==> src/rtl/minterm_scanner.sv <==
// Stimulus/response scanner for a 4-input combinational function (A,B,C,D -> F).
// On start it walks all 16 input combinations, holds each for SETTLE_CYCLES cycles,
// samples F at the edge ending each vector window, builds the 16-bit truth table and
// compares it against EXPECTED_MASK.
//
// Optional build macro: SCAN_GRAY_EN -- walk the vectors in 4-bit Gray order so only
// one stimulus bit toggles per step. Results stay indexed by minterm number.
//
// Ports:
//   clk, rst_n        clock (rising edge), asynchronous active-low reset
//   start             begin a scan (accepted only when idle)
//   abort             synchronous abort of a scan in progress
//   f_in              F output of the function under test
//   a, b, c, d        stimulus, {a,b,c,d} = minterm index (a is MSB)
//   busy              high while vectors are being driven
//   done              one-cycle pulse at scan completion
//   result_valid      results below hold a completed scan
//   truth_table       captured F per minterm
//   pass              truth_table == EXPECTED_MASK
//   mismatch_count    number of differing minterms (0..16)
//   first_mismatch    lowest differing minterm, 0 when there is none
module minterm_scanner #(
  parameter logic [15:0] EXPECTED_MASK = 16'hDF03,
  parameter int unsigned SETTLE_CYCLES = 1
) (
  input  logic        clk,
  input  logic        rst_n,
  input  logic        start,
  input  logic        abort,
  input  logic        f_in,
  output logic        a,
  output logic        b,
  output logic        c,
  output logic        d,
  output logic        busy,
  output logic        done,
  output logic        result_valid,
  output logic [15:0] truth_table,
  output logic        pass,
  output logic [4:0]  mismatch_count,
  output logic [3:0]  first_mismatch
);

  localparam logic [7:0] SettleLast = 8'(SETTLE_CYCLES - 1);

  typedef enum logic [1:0] {StIdle, StSettle, StSample, StDone} state_e;

  state_e      state_q, state_d;
  logic [3:0]  pos_q, pos_d;     // scan position, 0..15
  logic [7:0]  cnt_q, cnt_d;     // settle counter
  logic [15:0] tt_q, tt_d;
  logic [4:0]  mm_q, mm_d;
  logic [3:0]  first_q, first_d;
  logic        pass_q, pass_d;
  logic        rv_q, rv_d;
  logic [3:0]  minterm;
  logic [3:0]  stim;

  // Scan position to minterm number; the last position (15) maps to the last vector
  // in both orders (15 ascending, 8 in Gray).
`ifdef SCAN_GRAY_EN
  assign minterm = pos_q ^ (pos_q >> 1);
`else
  assign minterm = pos_q;
`endif

  // State register
  always_ff @(posedge clk or negedge rst_n) begin
    if (!rst_n) begin
      state_q <= StIdle;
    end else begin
      state_q <= state_d;
    end
  end

  // Next-state logic
  always_comb begin
    state_d = state_q;
    unique case (state_q)
      StIdle:   if (start) state_d = StSettle;
      StSettle: begin
        if (abort) begin
          state_d = StIdle;
        end else if (cnt_q == SettleLast) begin
          state_d = StSample;
        end
      end
      StSample: begin
        if (abort) begin
          state_d = StIdle;
        end else if (pos_q == 4'hF) begin
          state_d = StDone;
        end else begin
          state_d = StSettle;
        end
      end
      StDone:   state_d = StIdle;
      default:  state_d = StIdle;
    endcase
  end

  // Output logic
  always_comb begin
    busy = 1'b0;
    done = 1'b0;
    stim = 4'h0;
    unique case (state_q)
      StSettle, StSample: begin
        busy = 1'b1;
        stim = minterm;
      end
      StDone:  done = 1'b1;
      default: ;
    endcase
  end

  assign {a, b, c, d}   = stim;
  assign truth_table    = tt_q;
  assign pass           = pass_q;
  assign mismatch_count = mm_q;
  assign first_mismatch = first_q;
  assign result_valid   = rv_q;

  // Datapath next-state
  always_comb begin
    pos_d   = pos_q;
    cnt_d   = cnt_q;
    tt_d    = tt_q;
    mm_d    = mm_q;
    first_d = first_q;
    pass_d  = pass_q;
    rv_d    = rv_q;
    unique case (state_q)
      StIdle: begin
        if (start) begin
          pos_d   = 4'h0;
          cnt_d   = 8'h0;
          tt_d    = 16'h0;
          mm_d    = 5'h0;
          first_d = 4'h0;
          pass_d  = 1'b0;
          rv_d    = 1'b0;
        end
      end
      StSettle: begin
        if (abort || cnt_q == SettleLast) begin
          cnt_d = 8'h0;
        end else begin
          cnt_d = cnt_q + 8'd1;
        end
        if (abort) pos_d = 4'h0;
      end
      StSample: begin
        if (abort) begin
          pos_d = 4'h0;
        end else begin
          tt_d[minterm] = f_in;
          if (f_in != EXPECTED_MASK[minterm]) begin
            mm_d = mm_q + 5'd1;
            // Gray order visits minterms out of sequence, so keep the minimum.
            if (mm_q == 5'd0 || minterm < first_q) first_d = minterm;
          end
          pos_d = pos_q + 4'd1;  // wraps to 0 after the last vector
        end
      end
      StDone: begin
        rv_d   = 1'b1;
        pass_d = (tt_q == EXPECTED_MASK);
      end
      default: ;
    endcase
  end

  always_ff @(posedge clk or negedge rst_n) begin
    if (!rst_n) begin
      pos_q   <= 4'h0;
      cnt_q   <= 8'h0;
      tt_q    <= 16'h0;
      mm_q    <= 5'h0;
      first_q <= 4'h0;
      pass_q  <= 1'b0;
      rv_q    <= 1'b0;
    end else begin
      pos_q   <= pos_d;
      cnt_q   <= cnt_d;
      tt_q    <= tt_d;
      mm_q    <= mm_d;
      first_q <= first_d;
      pass_q  <= pass_d;
      rv_q    <= rv_d;
    end
  end

endmodule

==> config.mk <==
export PLATFORM = asap7
export DESIGN_NAME = minterm_scanner
export DESIGN_NICKNAME = d
export VERILOG_FILES = /design/src/rtl/minterm_scanner.sv
export SDC_FILE = /design/constraint.sdc
export NUM_CORES = 1
export LEC_CHECK = 0
export ABC_AREA = 1
export BUFFER_PORTS_ARGS = -buffer_cell BUFx2_ASAP7_75t_R
export CORE_MARGIN = 1.5
export CORE_UTILIZATION = 30
export CORNER = WC
export CTS_CLUSTER_DIAMETER = 15
export DETAILED_ROUTE_END_ITERATION = 16
export GPL_TIMING_DRIVEN = 0
export PLACE_DENSITY = 0.59
export SETUP_SLACK_MARGIN = 2.0
export SLEW_MARGIN = 25
export SYNTH_ARGS = -nofsm -noshare
export SYNTH_HDL_FRONTEND = slang
export SYNTH_SLANG_ARGS = --single-unit
==> constraint.sdc <==
# times in ps, capacitances in fF
create_clock -name clk -period 510 [get_ports clk]
set_clock_uncertainty 20 [all_clocks]
set_input_delay 102 -clock clk [delete_from_list [all_inputs] [get_ports clk]]
set_output_delay 102 -clock clk [all_outputs]
set_load 3 [all_outputs]
==> results.cfg, run 1 <==
[routing]
wl_per_cell_um = 1.77
routed_wl_um = 859
vias_per_cell = 6.21
dr_total_vias = 3007
drc = 0
dr.pass1.iters = 2
postRouteAntennaNets = 0
drt_iter0_drc = 30

[timing]
worst_slack_ps = 17.0
grt_setup_unrepaired = no
clock.fmax_mhz = 2030
slew_headroom_pct = 39.3
layout_min_cycle_time_ps = 493
setup_viol = 0
finalSetupTns_ps = 0
tightest_slew_ps = 194
hold_viol_final = 0
slew_violations = 0
fin_crit_sh_pct = 96.7

[run]
drv_cap = 0

[global_routing]
grt.busiest_layer = M2
grtUsagem4_pct = 1.19
grt_pass1_wl_um = 1390
grt_max_degree = 42
grt_overflow = 0
grt_util_m3_pct = 9.94
use_m2_pct = 11.7
first_global_vias = 2766
grt_use_total_pct = 5.02

[critical_path]
worst-path-stages = 6
cp_data_required_time_ps = 388
crit_chain = BUFx6f > BUFx2 > NAND2x2 > AND2x4 > NOR2x1 > BUFx2
critPathTopFamily = buffers and inverters
cp_slowest_cell = DFFASRHQNx1
crit_path_max_fanout = 6
path_buf_inv = 3
reg2reg_depth = 8
cp-end-kind = output pin
r2r-end = first_mismatch[2]$_DFFE_PN0P_
worst_ep_arrival_time_ps = 371
cpMostUsedCell = BUFx2
r2r_setup_slack_ps = 43
r2r-start = state_q[1]$_DFFE_PN0P_
critPathLaunchType = flop
crit_type = reg -> out
slowest_delay_ps = 98

[final_layout]
fin_nets = 404
syn_to_final_growth_pct = 20.5
fillers = 670
drive_above_1_share_pct = 26.5
stdcell_count = 484
fin_area_sq_um = 49.5
antenna_cells = 0

[clock_network]
clk_latency_ps = 82
cts_buffer_depth = 2
cts_hold_buf = 0
cts_max_level = 2
cts_root_buffer = BUFx4
cts_tree = done
numCtsBuffers = 5
clkTransAtPathRegs_ps = 38
cts.sinks = 41

[placed_design]
portBuffers = 37
gp_congestion = 0.538
placed_area_sq_um = 48.0
post-dp-hpwl_um = 655
dpl_worst_slack_ps = 78.8
dp_cells = 470

[floorplan]
io_pins = 38
rows = 42
die_area_sq_um = 216
fp.coreArea_sq_um = 132
start_util_pct = 31.1
die_h_um = 14.7
die-width_um = 14.7

[power]
p_total_uw = 186
ir_drop_v = 0.00126
leakagePower_nw = 545
power.density_nw_per_um2 = 3750

[yosys]
synth-seq-area-share_pct = 37.8
ys.flop_type = DFFASRHQNx1
synthesis.area_sq_um = 41.1
postSynthAreaPerCell_sq_um = 0.133
synthArstFlopShare_pct = 100
yosysUniqueCellTypes = 34
synthCells = 309
synth_seq_cells = 41
yosysWarnings = 1

[run_status]
outcome = completed

[min_path]
hold_class = in -> async
## placed cells by master, fill, tap and decap left out, drive strengths merged
cell       Yosys  routed
AO21           8       8
DFFASRHQN     41      41
AOI22          6       6
XNOR2          1       1
BUF           15      66
AND5           1       1
OAI22          2       2
TIEHI          1      41
AND4           2       2
AO22          14      14
AND3          24      24
INV           53      53
AOI211         1       1
AND2           7       7
OR4            4       4
NAND2         36      36
NOR2          31      31
NOR3           2       2
OR3            5       5
NAND3          8       8
OAI21         20      20
XOR2           4       4
OA21          14      14
AOI21          9       9
## where the power goes
part | internal, mW | switching (mW)
clock network | 0.0282 | 0.0241
logic | 0.0281 | 0.0509
registers | 0.0516 | 0.00233
## registers in the layout (all words and copies together) (netlist names)
| name | count |
|---|---|
| cnt_q | 8 |
| first_mismatch | 4 |
| minterm | 4 |
| mismatch_count | 5 |
| pass | 1 |
| result_valid | 1 |
| state_q | 2 |
| truth_table | 16 |
## per-layer routing
| metal | vias up | routed length, um |
|---|---|---|
| M1 | 1145 | - |
| M2 | 1689 | 359 |
| M3 | 140 | 417 |
| M4 | 33 | 53 |
| M5 | 0 | 28 |
| M6 | 0 | 0 |
| M7 | - | 0 |
## cell type report
type                    instances  area [sq um]  area share, %
multi-input cells             199          21.6           43.7
flip-flops and latches         41          15.5           31.4
repair buffers                 43          3.16           6.39
inverters                      53          2.45           4.95
well taps                      84          2.45           4.95
tie cells                      41          1.79           3.62
plain buffers                  15          1.50           3.03
clock buffers                   8         0.991           2.00
## worst register-to-register path, stage by stage, from the launching register on
cell and delay (ps):
DFFASRHQNx1 98, BUFx6f 37, BUFx2 42, NAND3x2 42, OAI21x1 54, NAND3x2 54, BUFx6f 46, OAI21x1 26
NAND2x2 22
## cell usage after synthesis (7+ instances only)
cell / instances / area (sq um)
OAI21x1: 20 / 2.33
AND3x1: 23 / 2.01
AOI21x1: 9 / 1.05
AO21x1: 8 / 0.700
DFFASRHQNx1: 41 / 15.5
NOR2x1: 30 / 2.62
NAND2x1: 32 / 2.80
AO22x1: 14 / 1.84
BUFx2: 7 / 0.510
OA21x2: 14 / 1.43
INVx1: 48 / 2.10
## per-stage QoR
step / hold WS (ps) / utilization, %
floorplan: 53.8 / -
global placement: 65.9 / 36.3
detailed placement: 69.8 / 36.3
CTS: 29.7 / 37.2
global route: 30.4 / 37.4
finish: 27.6 / 37.4
## kinds of logic after synthesis
group | synth area share (%)
compound gates | 21.1
buf+inv | 9.61
simple gates | 29.4
xor+xnor | 1.95
other cells | 0.106
flops | 37.8
## worst max-delay path by stage
stage                                       from                       endpoint  slack, ps
after CTS                 state_q[1]$_DFFE_PN0P_                              b          6
after global placement                     start  first_mismatch[2]$_DFFE_PN0P_         79
after global routing      state_q[1]$_DFFE_PN0P_                              b          6
after detailed placement                   start  first_mismatch[2]$_DFFE_PN0P_         79
after floorplan           minterm[0]$_DFFE_PN0P_  first_mismatch[2]$_DFFE_PN0P_        113
final                     state_q[1]$_DFFE_PN0P_                              c         17
## repair_timing
| item | 4_1_cts | 5_1_grt |
|---|---|---|
| endpoints found under the setup margin | 5 | 4 |
| resized for setup | 0 | 2 |
| setup buffers | 3 | 3 |
| pin swaps | 0 | 1 |
Power figures use the tool's default switching activity.
==> run 2: changes to the inputs <==
--- a/config.mk
+++ b/config.mk
@@ -7,13 +7,15 @@
 export LEC_CHECK = 0
 export ABC_AREA = 1
 export BUFFER_PORTS_ARGS = -buffer_cell BUFx2_ASAP7_75t_R
-export CORE_MARGIN = 1.5
+export CELL_PAD_IN_SITES_DETAIL_PLACEMENT = 2
+export CELL_PAD_IN_SITES_GLOBAL_PLACEMENT = 2
 export CORE_UTILIZATION = 30
 export CORNER = WC
 export CTS_CLUSTER_DIAMETER = 15
 export DETAILED_ROUTE_END_ITERATION = 16
 export GPL_TIMING_DRIVEN = 0
-export PLACE_DENSITY = 0.59
+export MAX_ROUTING_LAYER = M5
+export PLACE_DENSITY = 0.76
 export SETUP_SLACK_MARGIN = 2.0
 export SLEW_MARGIN = 25
 export SYNTH_ARGS = -nofsm -noshare
==> run 2 against run 1 <==
Compared with the run above: via count is 3.4% lower; worst hold slack better by 0.15 ps; fmax is 1.3% higher; clock-buffer cell count is 1 lower; clock power is 13% lower; final cell count is 0.62% higher; non-clock buffer count is 1 higher; utilization is 0.89 points lower; global-route usage is 3.2 points higher; sequential cell count stayed put; critical path type unchanged.
==> results.cfg, run 2 (synthesized netlist as in run 1, its figures left out) <==
[power]
p_clk_share_pct = 25.4
power.density_nw_per_um2 = 3620
p_switching_uw = 77.3
pwr-share-comb_pct = 44.4
p_int_uw = 101
netSwitchingFraction_pct = 43.2
ir_drop_v = 0.00110
leakagePower_nw = 545
p_seq_share_pct = 30.1

[critical_path]
cp-end-kind = output pin
crit_type = reg -> out
worst_ep_arrival_time_ps = 364
crit_path_max_fanout = 6
crit_path_end = b
cp_data_required_time_ps = 388
worstSetupStartpoint = state_q[1]$_DFFE_PN0P_
reg2reg_depth = 8
critPathLaunchType = flop
r2r_setup_slack_ps = 40
r2r-start = state_q[1]$_DFFE_PN0P_
r2r-end = first_mismatch[2]$_DFFE_PN0P_

[timing]
finalSetupTns_ps = 0
slew_violations = 0
tightest_slew_ps = 193
hold_viol_final = 0
clock.fmax_mhz = 2060
fin_crit_sh_pct = 95.4
slew_headroom_pct = 39.6
layout_min_cycle_time_ps = 486
grt_setup_unrepaired = no
whs_ps = 27.7
setup_viol = 0

[final_layout]
antenna_cells = 0
largest_register_ffs = 16
syn_to_final_growth_pct = 20.4
drive_above_1_share_pct = 26.7
final_cell_mix = 48 x INVx1, 47 x BUFx2, 41 x DFFASRHQNx1, 41 x TIEHIx1, 31 x NAND2x1
final_common_cell = INVx1
fin_nets = 405

[clock_network]
cts_max_level = 2
cts_buffer_depth = 2
cts_hold_buf = 0
clkTransAtPathRegs_ps = 36
clk_latency_ps = 84
cts_root_buffer = BUFx4
cts.sinks = 41
cts_tree = done
numCtsBuffers = 5

[floorplan]
die_area_sq_um = 188
rows = 43
start_util_pct = 30.4
io_pins = 38
fp.coreArea_sq_um = 135
die-width_um = 13.7
die_h_um = 13.7

[routing]
wl_per_cell_um = 1.91
m4_length_um = 38
postRouteAntennaNets = 0
vias_per_cell = 5.97
routed_wl_um = 932
drt_iter0_drc = 48
dr_total_vias = 2906
m3WireLength_um = 467
drc = 0
wl_m2_um = 395
dr.pass1.iters = 3

[run]
drv_cap = 0

[global_routing]
first_global_vias = 3013
grt_use_total_pct = 8.17
grt_pass1_wl_um = 1490
grt_overflow = 0
grt_max_degree = 42

[run_status]
outcome = completed

[placed_design]
portBuffers = 37
post-dp-hpwl_um = 710
gp_congestion = 0.581

[min_path]
hold_class = in -> async
## run 2: final cells by class
cell class | instances | area [sq um]
Fill cell | 846 | 85.9
Clock buffer | 7 | 0.758
Timing Repair Buffer | 45 | 3.37
Sequential cell | 41 | 15.5
Inverter | 53 | 2.46
Clock inverter | 1 | 0.0729
Tap cell | 86 | 2.51
Buffer | 14 | 1.36
Multi-Input combinational cell | 199 | 21.6
Tie cell | 41 | 1.79
## run 2: worst min path at each step
stage | cells after the start | from | end | slack, ps
after floorplan | 0 | rst_n | cnt_q[0]$_DFFE_PN0P_ | 54
after global placement | 1 | cnt_q[1]$_DFFE_PN0P_ | cnt_q[1]$_DFFE_PN0P_ | 66
after detailed placement | 1 | cnt_q[1]$_DFFE_PN0P_ | cnt_q[1]$_DFFE_PN0P_ | 68
after CTS | 1 | rst_n | truth_table[10]$_DFFE_PN0P_ | 29
after global routing | 1 | rst_n | first_mismatch[0]$_DFFE_PN0P_ | 28
final | 1 | rst_n | first_mismatch[0]$_DFFE_PN0P_ | 28
## run 2: critical path: stages (launching register included)
cell,delay [ps]
DFFASRHQNx1,99
BUFx6f,38
BUFx3,30
NAND2x2,16
AND2x4,39
NOR2x1,20
BUFx3,37
## run 2: through the flow
stage	util (%)	setup WS [ps]	instance area, sq um	cells	power (mW)
after CTS	36.3	0.410	49.2	483	0.181
final	36.5	23.6	49.5	487	0.179
after global routing	36.5	3.81	49.5	487	0.188
after floorplan	-	113	42.9	349	0.118
after detailed placement	35.5	76.8	48.1	472	0.134
after global placement	35.5	80.2	48.1	472	0.133
## run 2: repair_timing
item	CTS	global route
setup endpoints to repair	5	5
gates resized for setup	3	4
pin swaps	1	3
setup buffers	3	5
## run 2: metal layers
layer	vias to the layer above	track usage (%)	part of all wire, %
M5	0	2.02	3.3
M7	-	-	0
M6	0	-	0
M4	29	2.00	4.1
M2	1653	13.4	42
M3	76	13.1	50
M1	1148	-	-
## run 2: power by group through the flow
stage | sequential, mW | clock [mW] | combinational [mW]
after floorplan | 0.0552 | 0 | 0.0627
after global placement | 0.0553 | 0 | 0.0773
after detailed placement | 0.0554 | 0 | 0.0783
after CTS | 0.0540 | 0.0474 | 0.0791
after global routing | 0.0542 | 0.0498 | 0.0844
final | 0.0540 | 0.0455 | 0.0796
==> run 3: changes to the inputs <==
--- a/config.mk
+++ b/config.mk
@@ -9,13 +9,12 @@
 export BUFFER_PORTS_ARGS = -buffer_cell BUFx2_ASAP7_75t_R
 export CELL_PAD_IN_SITES_DETAIL_PLACEMENT = 2
 export CELL_PAD_IN_SITES_GLOBAL_PLACEMENT = 2
-export CORE_UTILIZATION = 30
+export CORE_UTILIZATION = 39
 export CORNER = WC
 export CTS_CLUSTER_DIAMETER = 15
 export DETAILED_ROUTE_END_ITERATION = 16
 export GPL_TIMING_DRIVEN = 0
-export MAX_ROUTING_LAYER = M5
-export PLACE_DENSITY = 0.76
+export PLACE_DENSITY = 0.92
 export SETUP_SLACK_MARGIN = 2.0
 export SLEW_MARGIN = 25
 export SYNTH_ARGS = -nofsm -noshare
==> run 3 against run 2 <==
Compared with the run above: clock power down 6.4%; sequential cell count unchanged; non-clock buffer count down 2; sequential power about the same; critical path depth unchanged; die area down 20%; global-route usage down 0.58 points; power down 1.5%; final cell count down 2.9%; critical endpoint is now d; worst hold slack worse by 8.2 ps; wire length down 0.86%.
==> results.cfg, run 3 (synthesized netlist as in run 1, its figures left out) <==
[final_layout]
final_common_cell = BUFx2
drive_above_1_share_pct = 26.3
fin_nets = 403
syn_to_final_growth_pct = 18.8
final_util_pct = 47.9
largest_register_ffs = 16
antenna_cells = 0
final_cell_mix = 51 x BUFx2, 48 x INVx1, 41 x DFFASRHQNx1, 41 x TIEHIx1, 32 x NAND2x1
stdcell_count = 473

[clock_network]
clkTransAtPathRegs_ps = 72
cts_buffer_depth = 2
cts.sinks = 41
clk_latency_ps = 86
cts_root_buffer = BUFx2
cts_tree = done
cts_max_level = 2
numCtsBuffers = 5
cts_hold_buf = 0

[critical_path]
cp-end-kind = output pin
crit_path_max_fanout = 6
crit_type = reg -> out
cp_data_required_time_ps = 388
worst_ep_arrival_time_ps = 366
reg2reg_depth = 8
critPathLaunchType = flop

[run]
drv_cap = 0

[routing]
vias_per_cell = 6.34
drc = 0
wl_per_cell_um = 1.95
drt_iter0_drc = 35
postRouteAntennaNets = 0
m4_length_um = 49
dr_total_vias = 2997
dr.pass1.iters = 3
wl_m2_um = 377
routed_wl_um = 924
m3WireLength_um = 470

[floorplan]
start_util_pct = 40.3
rows = 37
io_pins = 38
die-width_um = 12.3
die_h_um = 12.3
fp.coreArea_sq_um = 102
die_area_sq_um = 150

[timing]
layout_min_cycle_time_ps = 488
hold_viol_final = 0
grt_setup_unrepaired = no
setup_viol = 0
finalSetupTns_ps = 0
clock.fmax_mhz = 2050
slew_headroom_pct = 37.7
fin_crit_sh_pct = 95.7
tightest_slew_ps = 199
slew_violations = 0

[placed_design]
gp_congestion = 0.547
post-dp-hpwl_um = 695
portBuffers = 37
dp_cells = 460

[min_path]
hold_class = in -> async

[power]
ir_drop_v = 0.00153
leakagePower_nw = 538
power.density_nw_per_um2 = 3610

[run_status]
outcome = completed

[global_routing]
grt_use_total_pct = 7.59
grt_pass1_wl_um = 1470
first_global_vias = 2970
grt_overflow = 0
grt_max_degree = 42
[run 3: layout make-up]
type	count	area, sq um
Fill cell	701	53.1
Multi-Input combinational cell	199	21.6
Sequential cell	41	15.5
Timing Repair Buffer	43	3.19
Inverter	53	2.45
Tap cell	74	2.16
Tie cell	41	1.79
Buffer	14	1.36
Clock buffer	6	0.569
Clock inverter	2	0.146
[run 3: worst max-delay path, cell delays in order, from the launching register on]
cell	delay, ps
DFFASRHQNx1	101
BUFx6f	34
INVx1	15
NAND2x1	25
AND2x4	45
NOR2x1	19
BUFx2	39
[run 3: metal layers]
metal | vias to the layer above | global-route usage (%) | share of wire (%)
M3 | 105 | 15.9 | 51
M2 | 1723 | 17.6 | 41
M6 | 0 | 0 | 0
M1 | 1143 | - | -
M4 | 26 | 1.52 | 5.3
M7 | - | 0 | 0
M5 | 0 | 1.84 | 2.9
[run 3: stage by stage]
step                power [mW]  setup WS [ps]  area [sq um]  hold WS, ps
floorplan                0.118            113          42.9         53.8
global placement         0.132           75.3          47.7         66.0
detailed placement       0.133           74.0          47.7         69.2
CTS                      0.176           4.59          48.7         20.2
global route             0.183           3.25          48.8         19.5
finish                   0.176           22.1          48.8         19.6
[run 3: worst paths after layout]
kind | start | endpoint | slack [ps]
setup / recovery | state_q[0]$_DFFE_PN0P_ | d | 22
hold / removal | rst_n | truth_table[8]$_DFFE_PN0P_ | 20
setup reg to reg | state_q[0]$_DFFE_PN0P_ | first_mismatch[2]$_DFFE_PN0P_ | 33
hold reg to reg | cnt_q[1]$_DFFE_PN0P_ | cnt_q[1]$_DFFE_PN0P_ | 66
max in group asynchronous | rst_n | cnt_q[1]$_DFFE_PN0P_ | 394
min in group clk | abort | state_q[1]$_DFFE_PN0P_ | 60
[run 3: report_power, final]
part | switching (mW) | internal [mW] | total (mW)
Combinational | 0.0515 | 0.0279 | 0.0799
Clock | 0.0268 | 0.0158 | 0.0426
Sequential | 0.00246 | 0.0514 | 0.0539
[run 3: repair_timing]
action,CTS,global route
pin swaps,0,1
setup endpoints to repair,5,5
setup buffers,4,2
resized for setup,0,4
